$ cat src/rtl/gprf_wb_ctrl.sv
`default_nettype none
// +--------------------------------------------------------------------------+
// | gprf_wb_ctrl                                                             |
// | Write-back arbiter, pending-register scoreboard and read/write select    |
// | sequencer for the r0-r7 / rmod general-purpose register file.            |
// | Revision: 1.0                                                            |
// +--------------------------------------------------------------------------+
module gprf_wb_ctrl #(
  parameter int DAT_W = 16
) (
  input  logic             clk,
  input  logic             rst,
  // ALU write port
  input  logic             alu_wr_vld,
  input  logic [2:0]       alu_wr_idx,
  input  logic             alu_wr_rmod,
  input  logic [DAT_W-1:0] alu_wr_dat,
  output logic             alu_wr_rdy,
  // GFU write port
  input  logic             gfu_wr_vld,
  input  logic [2:0]       gfu_wr_idx,
  input  logic [DAT_W-1:0] gfu_wr_dat,
  output logic             gfu_wr_rdy,
  // Issue port
  input  logic             iss_vld,
  input  logic [2:0]       iss_src1,
  input  logic [2:0]       iss_src2,
  input  logic             iss_src1_en,
  input  logic             iss_src2_en,
  input  logic [2:0]       iss_dst,
  input  logic             iss_dst_en,
  input  logic             iss_rmod_rd,
  output logic             iss_rdy,
  // Register file control
  output logic [7:0]       bus1_t_sel,
  output logic             bus1_rmod_t_sel,
  output logic [DAT_W-1:0] bus1_dat,
  output logic [7:0]       bus1_r_sel,
  output logic [7:0]       bus2_r_sel,
  output logic             bus1_rmod_r_sel,
  output logic [7:0]       pend
);

  localparam logic c_ALU = 1'b0;
  localparam logic c_GFU = 1'b1;

  logic             r_last;
  logic [7:0]       r_t_sel;
  logic             r_rmod_t_sel;
  logic [DAT_W-1:0] r_dat;
  logic [7:0]       r_r1_sel;
  logic [7:0]       r_r2_sel;
  logic             r_rmod_r_sel;
  logic [7:0]       r_pend;

  logic             w_alu_gnt;
  logic             w_gfu_gnt;
  logic [7:0]       w_t_sel_nxt;
  logic             w_rmod_t_sel_nxt;
  logic [DAT_W-1:0] w_dat_nxt;
  logic             w_wr_busy;
  logic             w_hazard;
  logic             w_iss_acc;
  logic [7:0]       w_pend_set;
  logic [7:0]       w_pend_nxt;
  logic [7:0]       w_r1_sel_nxt;
  logic [7:0]       w_r2_sel_nxt;

  // Round-robin grant: under contention the requester not granted last wins.
  always_comb begin
    w_alu_gnt = 1'b0;
    w_gfu_gnt = 1'b0;
    if (!rst) begin
      if (alu_wr_vld && gfu_wr_vld) begin
        w_alu_gnt = (r_last == c_GFU);
        w_gfu_gnt = (r_last == c_ALU);
      end else begin
        w_alu_gnt = alu_wr_vld;
        w_gfu_gnt = gfu_wr_vld;
      end
    end
  end

  always_comb begin
    w_t_sel_nxt      = 8'h00;
    w_rmod_t_sel_nxt = 1'b0;
    w_dat_nxt        = r_dat;
    if (w_alu_gnt) begin
      w_dat_nxt = alu_wr_dat;
      if (alu_wr_rmod) begin
        w_rmod_t_sel_nxt = 1'b1;
      end else begin
        w_t_sel_nxt[alu_wr_idx] = 1'b1;
      end
    end else if (w_gfu_gnt) begin
      w_dat_nxt               = gfu_wr_dat;
      w_t_sel_nxt[gfu_wr_idx] = 1'b1;
    end
  end

  // Issue is held off while a write occupies the write stage so read selects
  // never coincide with a register update edge.
  always_comb begin
    w_wr_busy = (|r_t_sel) | r_rmod_t_sel;
    w_hazard  = (iss_src1_en & r_pend[iss_src1]) |
                (iss_src2_en & r_pend[iss_src2]) |
                (iss_dst_en  & r_pend[iss_dst]);
    w_iss_acc = ~rst & iss_vld & ~w_wr_busy & ~w_hazard;
  end

  always_comb begin
    w_pend_set   = 8'h00;
    w_r1_sel_nxt = 8'h00;
    w_r2_sel_nxt = 8'h00;
    if (w_iss_acc) begin
      if (iss_dst_en)  w_pend_set   = 8'h01 << iss_dst;
      if (iss_src1_en) w_r1_sel_nxt = 8'h01 << iss_src1;
      if (iss_src2_en) w_r2_sel_nxt = 8'h01 << iss_src2;
    end
    // A new reservation overrides a completing write to the same register.
    w_pend_nxt = (r_pend & ~r_t_sel) | w_pend_set;
  end

  always_ff @(posedge clk) begin
    if (rst) begin
      r_last       <= c_GFU;
      r_t_sel      <= 8'h00;
      r_rmod_t_sel <= 1'b0;
      r_dat        <= '0;
      r_r1_sel     <= 8'h00;
      r_r2_sel     <= 8'h00;
      r_rmod_r_sel <= 1'b0;
      r_pend       <= 8'h00;
    end else begin
      if (w_alu_gnt) begin
        r_last <= c_ALU;
      end else if (w_gfu_gnt) begin
        r_last <= c_GFU;
      end
      r_t_sel      <= w_t_sel_nxt;
      r_rmod_t_sel <= w_rmod_t_sel_nxt;
      r_dat        <= w_dat_nxt;
      r_r1_sel     <= w_r1_sel_nxt;
      r_r2_sel     <= w_r2_sel_nxt;
      r_rmod_r_sel <= w_iss_acc & iss_rmod_rd;
      r_pend       <= w_pend_nxt;
    end
  end

  assign alu_wr_rdy      = w_alu_gnt;
  assign gfu_wr_rdy      = w_gfu_gnt;
  assign iss_rdy         = w_iss_acc;
  assign bus1_t_sel      = r_t_sel;
  assign bus1_rmod_t_sel = r_rmod_t_sel;
  assign bus1_dat        = r_dat;
  assign bus1_r_sel      = r_r1_sel;
  assign bus2_r_sel      = r_r2_sel;
  assign bus1_rmod_r_sel = r_rmod_r_sel;
  assign pend            = r_pend;

endmodule
`default_nettype wire

$ cat config.mk
export PLATFORM = asap7
export DESIGN_NAME = gprf_wb_ctrl
export DESIGN_NICKNAME = d
export VERILOG_FILES = /design/src/rtl/gprf_wb_ctrl.sv
export SDC_FILE = /design/constraint.sdc
export NUM_CORES = 1
export LEC_CHECK = 0
export BUFFER_PORTS_ARGS = -buffer_cell BUFx2_ASAP7_75t_R
export CORE_ASPECT_RATIO = 1.5
export CORE_UTILIZATION = 55
export CORNER = WC
export DETAILED_ROUTE_END_ITERATION = 6
export PLACE_DENSITY = 0.87
export SLEW_MARGIN = 20
export SYNTH_ARGS = -nofsm -noshare
export SYNTH_HDL_FRONTEND = slang
export SYNTH_SLANG_ARGS = --single-unit
$ cat constraint.sdc
# times in ps, capacitances in fF
create_clock -name clk -period 780 [get_ports clk]
set_clock_uncertainty 5 [all_clocks]
set_input_delay 117 -clock clk [delete_from_list [all_inputs] [get_ports clk]]
set_output_delay 117 -clock clk [all_outputs]
set_load 1 [all_outputs]
After elaboration in Yosys (flattened, before gate mapping)
Cells that the tools add are included.
{ "word_totals": {"regBits": 51, "inputBits": 57, "out_inout_bits": 53, "word_cells": 71} }
{ "op_classes": {"n_lt_le_gt_ge": 7, "shifts": 3, "mux": 24, "bitwise": 21, "n_reduce_logical": 8} }
{ "ops": {"columns": ["cell", "n"], "rows": [
  ["8-bit two-way mux", 5],
  ["16-bit two-way mux", 2],
  ["1-bit by 3-bit << shifter with 8-bit output (first input constant)", 3],
  ["3-bit by 4-bit < comparator with 1-bit output (second input constant)", 5],
  ["1-bit two-way mux", 12],
  ["1-bit binary-select mux with 3-bit select", 3],
  ["8-bit bitwise AND", 1],
  ["1-bit inverter", 8],
  ["8-bit inverter", 1],
  ["8-bit OR", 1],
  ["8-bit OR reduction", 1],
  ["1-bit bitwise AND", 7],
  ["1-bit demux with 3-bit select", 2],
  ["3-bit by 1-bit >= comparator with 1-bit output (second input constant)", 2],
  ["3-bit OR reduction", 2],
  ["1-bit logical AND", 3],
  ["1-bit OR", 3],
  ["2-bit nonzero test", 1],
  ["2-bit OR reduction", 1]
]} }

Longest topological paths before layout
Gate-level depths: netlist (run 1).
{ "logic_depth": {"depth_word": 9, "mapped_depth": 7, "ltp_nobuf": 5} }

Worst setup path after synthesis (run 1)
No wires, ideal clock.
{ "synth_path": {"path_type": "input to output", "startpoint": "input port iss_src2[1]", "endpoint": "output port iss_rdy", "arrival_ps": 425.8, "required_time_ps": 658.0, "setup_slack_ps": 232.2, "path_stages": 7, "n_path_buf": 2, "cell_sequence": "BUFx3 -> INVx2 -> OA211x2 -> OR4x1 -> NAND3x1 -> BUFx6f -> AND3x1"} }
{ "synth_via": {"elab_chain_cells": 7} }
{ "synth_lines": {"columns": ["item", "line", "text"], "rows": [
  ["from (decl)", "27", "input logic [2:0] iss_src2,"],
  ["1-bit binary-select mux with 3-bit select", "106", "(iss_src2_en & r_pend[iss_src2]) |"],
  ["1-bit two-way mux (implied by the code)", "106", null],
  ["1-bit bitwise AND", "106", null],
  ["1-bit OR", "105", "w_hazard = (iss_src1_en & r_pend[iss_src1]) |"],
  ["1-bit OR", "106", null],
  ["1-bit inverter", "108", "w_iss_acc = ~rst & iss_vld & ~w_wr_busy & ~w_hazard;"],
  ["1-bit bitwise AND", "108", null],
  ["to (decl)", "33", "output logic iss_rdy,"]
]} }
No other way between the ends. The select of a mux whose other input is x is not followed.

Worst setup path after layout (run 1)
{ "layout_path": {"startpoint": "register r_pend[1], in the netlist pend[1]", "endpoint": "output port iss_rdy"} }
{ "layout_via": {"elab_chain_cells": 7, "word_cells_on_any_way": 13, "classes_between": "mux (6); bitwise (7)"} }
{ "layout_lines": {"columns": ["item", "line", "text"], "rows": [
  ["from (decl)", "54", "logic [7:0] r_pend;"],
  ["from (signal assigned)", "146", "r_pend <= w_pend_nxt;"],
  ["1-bit binary-select mux with 3-bit select (on tied branches)", "105, 106", null],
  ["1-bit two-way mux (on tied branches)", "105, 106", null],
  ["1-bit bitwise AND (on tied branches)", "105, 106", null],
  ["1-bit OR", "105", null],
  ["1-bit OR (*)", "106", null],
  ["1-bit inverter (*)", "108", null],
  ["1-bit bitwise AND (*)", "108", null]
]} }
Mark *: on every way between the ends. The rest lies on a longest branch, timed or not. The select of a mux whose other input is x is not followed.

==> out/results.ini, run 1 <==
[floorplan]
die_w_microns=8.884
num_rows=37
io_pins=110
die_h_microns=12.33
core_sq_um=68.51
die_area_sq_um=109.5
initial_core_util_pct=57.08

[worst_hold_path]
hold_start=alu_wr_rmod
min_to=bus1_rmod_t_sel$_SDFF_PP0_
hold_class=input port to flip-flop
whs_path_depth=2

[global_route]
grtUsagem2_pct=17.96
grt_pass1_wl_mm=1.360
grt_util_all_layers_pct=9.637
grt.m3_usage_pct=20.18
grt_max_degree=48
grt_pass1_vias=3146
grt-busiest-layer=M3
grt-ovfl-total=0
use_m4_pct=4.603

[clock_tree]
postCtsHoldBufs=0
root_buffer=BUFx2
cts_sinks=51
postCtsSetupBuffers=0
insertion_delay_ps=88
cts_tree=built
cts_buffer_depth=2
post_cts_resized=0
numCtsBuffers=5
clkTransAtPathRegs_ps=73
h-tree-depth=2

[cells_and_area]
postLayoutCoreUtil_pct=70.08
final_common_cell=BUFx2
fin_nets=465
regArea_sq_um=14.87
finalInstanceArea_sq_um=48.01
syn_to_final_growth_pct=22.78
fin_cells=483
nFillCells=363
drive_gt1_share_pct=45.23
diodes=0
multi_input_area_sq_um=18.71
final_cell_mix=BUFx2 (118), INVx1 (60), DFFHQNx1 (51)

[setup_path]
path_class=flip-flop to output port
endpoint_kind=output port
required_ps=658
crit_fanout=18
arrival_ps=478
crit_start=pend[1]$_SDFF_PP0_
start_kind=flip-flop
rr_endpoint=bus1_r_sel[5]$_SDFF_PP0_
r2r_cells=6
r2r_slack_ps=274
reg2reg_from=pend[1]$_SDFF_PP0_

[drt]
drt_wl_total_microns=861
drc=0
dr.first_iter.drc_count=41
detail-route-antenna-nets=0
wl_per_cell_microns=1.783
via_per_inst=6.665
drtPass1Iterations=4
dr_total_vias=3219

[pwr]
switchingPower_mw=0.03184
p_per_area_nw_per_um2=2630
clkPwrFrac_pct=31.1
p_leak_nw=609.0
comb_power_share_pct=17.8
ir_drop_mv=1.417
pwr-share-seq_pct=51.1
p_int_mw=0.09385
netSwitchingFraction_pct=25.21

[synth]
synth_seq_cells=51
syn-num-nets=375
avgSynthCellArea_sq_um=0.1230
synth_area_sq_um=39.10
netlist_instances=318
seq_area_frac_synth_pct=38.03
yosys_warnings=1
synthDistinctLibCells=26

[timing]
worstMarginPinSlew_ps=233.6
relSlewSlack_pct=27.01
hold_viol=0
fin_crit_sh_pct=76.93
fmax_ghz=1.666
final.min_clock_period_ps=600.1
setup_viol=0
finalMaxSlewViolations=0
rsz0062_at_grt=false
finalSetupTns_ps=0

[placed_design]
place_congestion=0.5430
port_buffers=109
dpl-instance-area_sq_um=46.93
place_inst=475
dp_hpwl_microns=677.3

[run]
drv_cap=0

[run_status]
status=completed

[cells in the mapped netlist, drive strengths merged]
| library cell | number | area share (%) |
|---|---|---|
| AO21 | 1 | 0.22 |
| AOI211 | 1 | 0.45 |
| AND2 | 6 | 1.3 |
| AO32 | 24 | 7.2 |
| NOR2 | 23 | 5.1 |
| BUF | 29 | 6.4 |
| OAI21 | 2 | 0.60 |
| OA21 | 16 | 4.2 |
| AO31 | 8 | 4.8 |
| AND4 | 27 | 7.6 |
| NAND3 | 1 | 0.41 |
| INV | 67 | 7.7 |
| AOI21 | 1 | 0.30 |
| OR4 | 2 | 0.52 |
| OA33 | 1 | 0.37 |
| OA211 | 11 | 3.3 |
| NAND2 | 10 | 2.2 |
| OR2 | 1 | 0.22 |
| AND5 | 13 | 3.9 |
| DFFHQN | 51 | 38 |
| AND3 | 23 | 5.1 |
[stage by stage]
| step | hold slack [ps] | total power [mW] | setup slack [ps] |
|---|---|---|---|
| final | 43.33 | 0.1263 | 179.9 |
| after global routing | 33.98 | 0.1296 | 157.3 |
| after CTS | 40.56 | 0.1267 | 182.7 |
| after detailed placement | 80.67 | 0.08941 | 231.0 |
| after global placement | 79.77 | 0.08900 | 238.0 |
| after floorplan | 77.22 | 0.08255 | 232.2 |
[flip-flops by register name, summed over array words and instances (netlist names)]
| register | cells |
|---|---|
| r_last | 1 |
| bus1_rmod_t_sel | 1 |
| bus1_t_sel | 8 |
| bus1_rmod_r_sel | 1 |
| pend | 8 |
| bus2_r_sel | 8 |
| bus1_dat | 16 |
| bus1_r_sel | 8 |
[final cells by class]
class                      instances  share of cell area [%]
multi-input combinational        171                   38.96
sequential                        51                   30.97
timing repair buffer             112                   17.01
inverter                          67                   6.316
tap                               74                   4.494
clock buffer                       8                   2.247
[worst max path at each step]
stage	slack, ps	cells past startpoint	end
finish	180	5	iss_rdy
CTS	183	5	iss_rdy
global route	157	5	iss_rdy
floorplan	232	7	iss_rdy
detailed placement	231	6	iss_rdy
global placement	238	7	bus1_r_sel[5]$_SDFF_PP0_
[power groups by stage]
stage	clock network (mW)	registers, mW	logic (mW)
after floorplan	0	0.0669	0.0156
after global placement	0	0.0671	0.0219
after detailed placement	0	0.0671	0.0223
after CTS	0.0398	0.0646	0.0224
after global routing	0.0413	0.0648	0.0235
final	0.0393	0.0646	0.0224
[metal layers]
metal / share of wire [%] / wire length (microns) / up-vias
M4: 12 / 101 / 65
M2: 30 / 260 / 1610
M3: 51 / 435 / 250
M1: - / - / 1294
M7: 0 / 0 / -
M5: 7.2 / 62 / 0
M6: 0 / 0 / 0
[logic make-up after synthesis]
group	synth area share (%)
buf+inv	14.13
flops	38.03
simple gates	26.51
compound gates	21.33
[worst max-delay path, cell delays in order (launching register included)]
cell      delay, ps
DFFHQNx1        125
NAND2x1          23
OA211x2          58
OAI21x1          89
AND3x1           62
BUFx2            30
No activity file was read; power rests on OpenSTA's default activity.
==> run 2: changes to the inputs <==
--- a/config.mk
+++ b/config.mk
@@ -7,10 +7,10 @@
 export LEC_CHECK = 0
 export BUFFER_PORTS_ARGS = -buffer_cell BUFx2_ASAP7_75t_R
 export CORE_ASPECT_RATIO = 1.5
-export CORE_UTILIZATION = 55
+export CORE_UTILIZATION = 51
 export CORNER = WC
 export DETAILED_ROUTE_END_ITERATION = 6
-export PLACE_DENSITY = 0.87
+export PLACE_DENSITY = 0.82
 export SLEW_MARGIN = 20
 export SYNTH_ARGS = -nofsm -noshare
 export SYNTH_HDL_FRONTEND = slang
==> constraint.sdc (replaced) <==
# times in ps, capacitances in fF
create_clock -name clk -period 610 [get_ports clk]
set_clock_uncertainty 5 [all_clocks]
set_input_delay 91.5 -clock clk [delete_from_list [all_inputs] [get_ports clk]]
set_output_delay 91.5 -clock clk [all_outputs]
set_load 1 [all_outputs]
==> out/results.ini, run 2 (synthesis results as in run 1) <==
[run_status]
status=completed

[timing]
rsz0062_at_grt=false
finalMaxSlewViolations=0
fmax_ghz=1.761
hold_viol=0
final.min_clock_period_ps=567.8
worstMarginPinSlew_ps=148.6
finalSetupTns_ps=0
relSlewSlack_pct=53.55
setup_viol=0
fin_crit_sh_pct=93.08

[drt]
detail-route-antenna-nets=0
dr_total_vias=3174
drc=0
wl_per_cell_microns=1.749
drtPass1Iterations=3
dr.first_iter.drc_count=71
via_per_inst=6.478
wl_m3_microns=429
route.m4.wl_microns=93
drt_wl_total_microns=857
m2Wirelength_microns=262

[worst_hold_path]
whs_path_depth=2
hold_class=input port to flip-flop

[setup_path]
path_class=flip-flop to output port
required_ps=514
path_cells=NAND2x1 -> OA211x2 -> OA33x2 -> AOI211x1 -> AND3x1 -> BUFx2
start_kind=flip-flop
max_stage_delay_ps=125
crit_fanout=5
r2r_cells=6
cpMaxStageDelayCell=DFFHQNx1
arrival_ps=471
endpoint_kind=output port

[cells_and_area]
final_cell_mix=BUFx2 (121), INVx1 (60), DFFHQNx1 (51)
finalInstanceArea_sq_um=48.22
largest_register_ff_count=16
syn_to_final_growth_pct=23.30
fin_nets=469
drive_gt1_share_pct=45.63
nFillCells=425
fin_cells=490
final_common_cell=BUFx2
diodes=0

[clock_tree]
postCtsHoldBufs=0
numCtsBuffers=5
cts_buffer_depth=2
postCtsSetupBuffers=0
cts_sinks=51
clkTransAtPathRegs_ps=72
root_buffer=BUFx2
cts_tree=built
insertion_delay_ps=90
post_cts_resized=0
h-tree-depth=2

[floorplan]
die_w_microns=9.149
die_area_sq_um=116.4
initial_core_util_pct=52.50
die_h_microns=12.72
core_sq_um=74.49
num_rows=39
io_pins=110

[placed_design]
place_congestion=0.5663
place_inst=483
port_buffers=109
dpl-instance-area_sq_um=47.34
dp_hpwl_microns=683.7

[pwr]
p_leak_nw=610.1
ir_drop_mv=1.459
p_per_area_nw_per_um2=3233
switchingPower_mw=0.04110
comb_power_share_pct=18.4
p_int_mw=0.1142
clkPwrFrac_pct=28.6
pwr-share-seq_pct=53.0
netSwitchingFraction_pct=26.37

[global_route]
grt_pass1_vias=3069
grt_max_degree=31
grt_pass1_wl_mm=1.369
grt-ovfl-total=0
grt_util_all_layers_pct=8.967

[run]
drv_cap=0

## run 2: cell count changes in the layout (fill, tap and decap cells not counted)
cell and delta:
BUFx2 +3, BUFx10 -1, INVx3 +1
## run 2: worst max-delay path, delay by kind of cell (launching register included)
kind	cells	cell delay, ps
AOI/OAI and AO/OA	3	152
DFF	1	125
and+or+nand+nor	2	72
buffers and inverters	1	31
## run 2: layer usage
metal / up-vias / track usage (%) / part of all wire, %
M2: 1581 / 15.53 / 31
M1: 1301 / - / -
M6: 0 / 0 / 0
M3: 216 / 18.80 / 50
M7: - / 0 / 0
M5: 0 / 5.556 / 8.3
M4: 76 / 4.127 / 11
## run 2: area by class of cell
type / count / area (sq um) / area share, %
multi-input combinational: 171 / 18.71 / 38.80
sequential: 51 / 14.87 / 30.84
timing repair buffer: 116 / 8.456 / 17.54
inverter: 67 / 3.033 / 6.290
tap: 78 / 2.274 / 4.717
clock buffer: 6 / 0.8019 / 1.663
clock inverter: 1 / 0.07290 / 0.1512
## run 2: final timing paths
check | startpoint | end | slack, ps
setup / recovery | pend[1]$_SDFF_PP0_ | iss_rdy | 42
hold / removal | iss_rmod_rd | bus1_rmod_r_sel$_SDFF_PP0_ | 18
setup reg to reg | pend[1]$_SDFF_PP0_ | bus1_r_sel[1]$_SDFF_PP0_ | 135
hold reg to reg | r_last$_SDFFE_PP1P_ | r_last$_SDFFE_PP1P_ | 80
## run 2: per-stage QoR
stage / power (mW) / util (%) / hold WS (ps) / worst slack [ps]
after floorplan: 0.1054 / - / 77.22 / 113.2
after global placement: 0.1140 / 63.55 / 80.45 / 120.0
after detailed placement: 0.1143 / 63.55 / 80.60 / 113.0
after CTS: 0.1559 / 64.73 / 15.15 / 42.94
after global routing: 0.1602 / 64.73 / 7.776 / 24.27
final: 0.1559 / 64.73 / 17.84 / 42.21
## run 2: power groups by stage
| stage | clock, mW | sequential, mW | combinational, mW |
|---|---|---|---|
| finish | 0.0446 | 0.0826 | 0.0287 |
| global route | 0.0473 | 0.0828 | 0.0300 |
| CTS | 0.0447 | 0.0826 | 0.0286 |
| detailed placement | 0 | 0.0858 | 0.0285 |
| global placement | 0 | 0.0858 | 0.0283 |
| floorplan | 0 | 0.0856 | 0.0199 |
==> run 3: changes to the inputs <==
--- a/config.mk
+++ b/config.mk
@@ -7,10 +7,10 @@
 export LEC_CHECK = 0
 export BUFFER_PORTS_ARGS = -buffer_cell BUFx2_ASAP7_75t_R
 export CORE_ASPECT_RATIO = 1.5
-export CORE_UTILIZATION = 51
+export CORE_UTILIZATION = 40
 export CORNER = WC
 export DETAILED_ROUTE_END_ITERATION = 6
-export PLACE_DENSITY = 0.82
+export PLACE_DENSITY = 0.67
 export SLEW_MARGIN = 20
 export SYNTH_ARGS = -nofsm -noshare
 export SYNTH_HDL_FRONTEND = slang
==> out/results.ini, run 3 (synthesis results as in run 1) <==
[run_status]
status=completed

[cells_and_area]
postLayoutCoreUtil_pct=51.04
fin_nets=468
drive_gt1_share_pct=45.63
largest_register_ff_count=16
diodes=0
fin_cells=500
nFillCells=557
final_common_cell=BUFx2
syn_to_final_growth_pct=24.76
final_cell_mix=BUFx2 (116), INVx1 (60), DFFHQNx1 (51)
finalInstanceArea_sq_um=48.78

[drt]
drt_wl_total_microns=870
drc=0
via_per_inst=6.436
dr.first_iter.drc_count=71
wl_per_cell_microns=1.740
dr_total_vias=3218
detail-route-antenna-nets=0
drtPass1Iterations=2

[clock_tree]
root_buffer=BUFx4
postCtsHoldBufs=0
postCtsSetupBuffers=0
h-tree-depth=2
post_cts_resized=0
clkTransAtPathRegs_ps=45
cts_buffer_depth=2
insertion_delay_ps=86
cts_tree=built
cts_sinks=51
numCtsBuffers=5

[timing]
worstMarginPinSlew_ps=156.9
setup_viol=0
finalMaxSlewViolations=0
fin_crit_sh_pct=89.85
fmax_ghz=1.825
whs_ps=20.01
rsz0062_at_grt=false
relSlewSlack_pct=50.97
finalSetupTns_ps=0
hold_viol=0
final.min_clock_period_ps=548.1

[global_route]
grt-ovfl-total=0
grt_max_degree=32
grt_util_all_layers_pct=7.589
grt_pass1_wl_mm=1.389
grt_pass1_vias=3152

[floorplan]
num_rows=44
core_sq_um=95.59
initial_core_util_pct=40.91
die_h_microns=14.11
io_pins=110
die_w_microns=10.07
die_area_sq_um=142.1

[setup_path]
start_kind=flip-flop
crit_fanout=5
cp_num_cells=6
max_stage_delay_ps=115
required_ps=514
rr_endpoint=bus1_rmod_r_sel$_SDFF_PP0_
cpLargestDelayFamily=compound AO/OA/AOI/OAI gates
crit_start=pend[1]$_SDFF_PP0_
r2r_slack_ps=128
r2r_cells=6
worst-path-buf-inv=1
path_cells=NAND2x1 -> OA211x2 -> OA33x2 -> AOI211x1 -> AND3x1 -> BUFx2
endpoint=iss_rdy
endpoint_kind=output port
reg2reg_from=pend[5]$_SDFF_PP0_
cpMaxStageDelayCell=DFFHQNx1
path_class=flip-flop to output port
arrival_ps=452

[worst_hold_path]
hold_class=input port to flip-flop

[pwr]
p_leak_nw=616.6
ir_drop_mv=1.247
p_per_area_nw_per_um2=3416

[placed_design]
dp_hpwl_microns=683.8
port_buffers=109
dpl-instance-area_sq_um=47.56
place_inst=492
place_congestion=0.5465

[run]
drv_cap=0

run 3: changes by cell type in the layout (fill, tap and decap cells not counted), sizes merged:
cell | previous run | this run
INV | 68 | 67
BUF | 122 | 123
run 3: layer usage:
| layer | wire length [microns] | share of wire (%) | track usage, % |
|---|---|---|---|
| M3 | 431 | 50 | 15.81 |
| M4 | 89 | 10 | 3.406 |
| M6 | 0 | 0 | 0 |
| M7 | 0 | 0 | 0 |
| M2 | 286 | 33 | 14.02 |
| M5 | 63 | 7.2 | 3.741 |
run 3: worst register-to-register path: cells and delay by family, from the launching register on:
family          cells  stage delay [ps]
simple gates        4              196
flops               1              113
buf+inv             1               95
compound gates      1               54
run 3: worst min path at each step:
stage | from | cells past startpoint | end | slack [ps]
floorplan | r_last$_SDFFE_PP1P_ | 1 | r_last$_SDFFE_PP1P_ | 77
global placement | r_last$_SDFFE_PP1P_ | 1 | r_last$_SDFFE_PP1P_ | 80
detailed placement | r_last$_SDFFE_PP1P_ | 1 | r_last$_SDFFE_PP1P_ | 80
CTS | alu_wr_rmod | 2 | bus1_rmod_t_sel$_SDFF_PP0_ | 19
global route | alu_wr_rmod | 2 | bus1_rmod_t_sel$_SDFF_PP0_ | 16
finish | alu_wr_rmod | 2 | bus1_rmod_t_sel$_SDFF_PP0_ | 20
run 3: per-stage QoR:
step           setup slack (ps)  power [mW]
2_1_floorplan             113.2      0.1054
3_3_place_gp              99.75      0.1142
3_5_place_dp              93.88      0.1144
4_1_cts                   57.33      0.1676
5_1_grt                   38.96      0.1714
6_report                  61.94      0.1667
run 3: where the power goes:
group          switching, mW  internal [mW]  total, mW
sequential           0.00166         0.0806     0.0824
clock                 0.0245         0.0311     0.0556
combinational         0.0149         0.0133     0.0286
run 3: cell type report:
cell class              instances  area [sq um]  area share [%]
repair buffers                115         8.384           17.18
multi-input cells             171         18.71           38.34
flip-flops and latches         51         14.87           30.48
clock buffers                   8         1.225           2.510
inverters                      67         3.033           6.216
well taps                      88         2.566           5.260
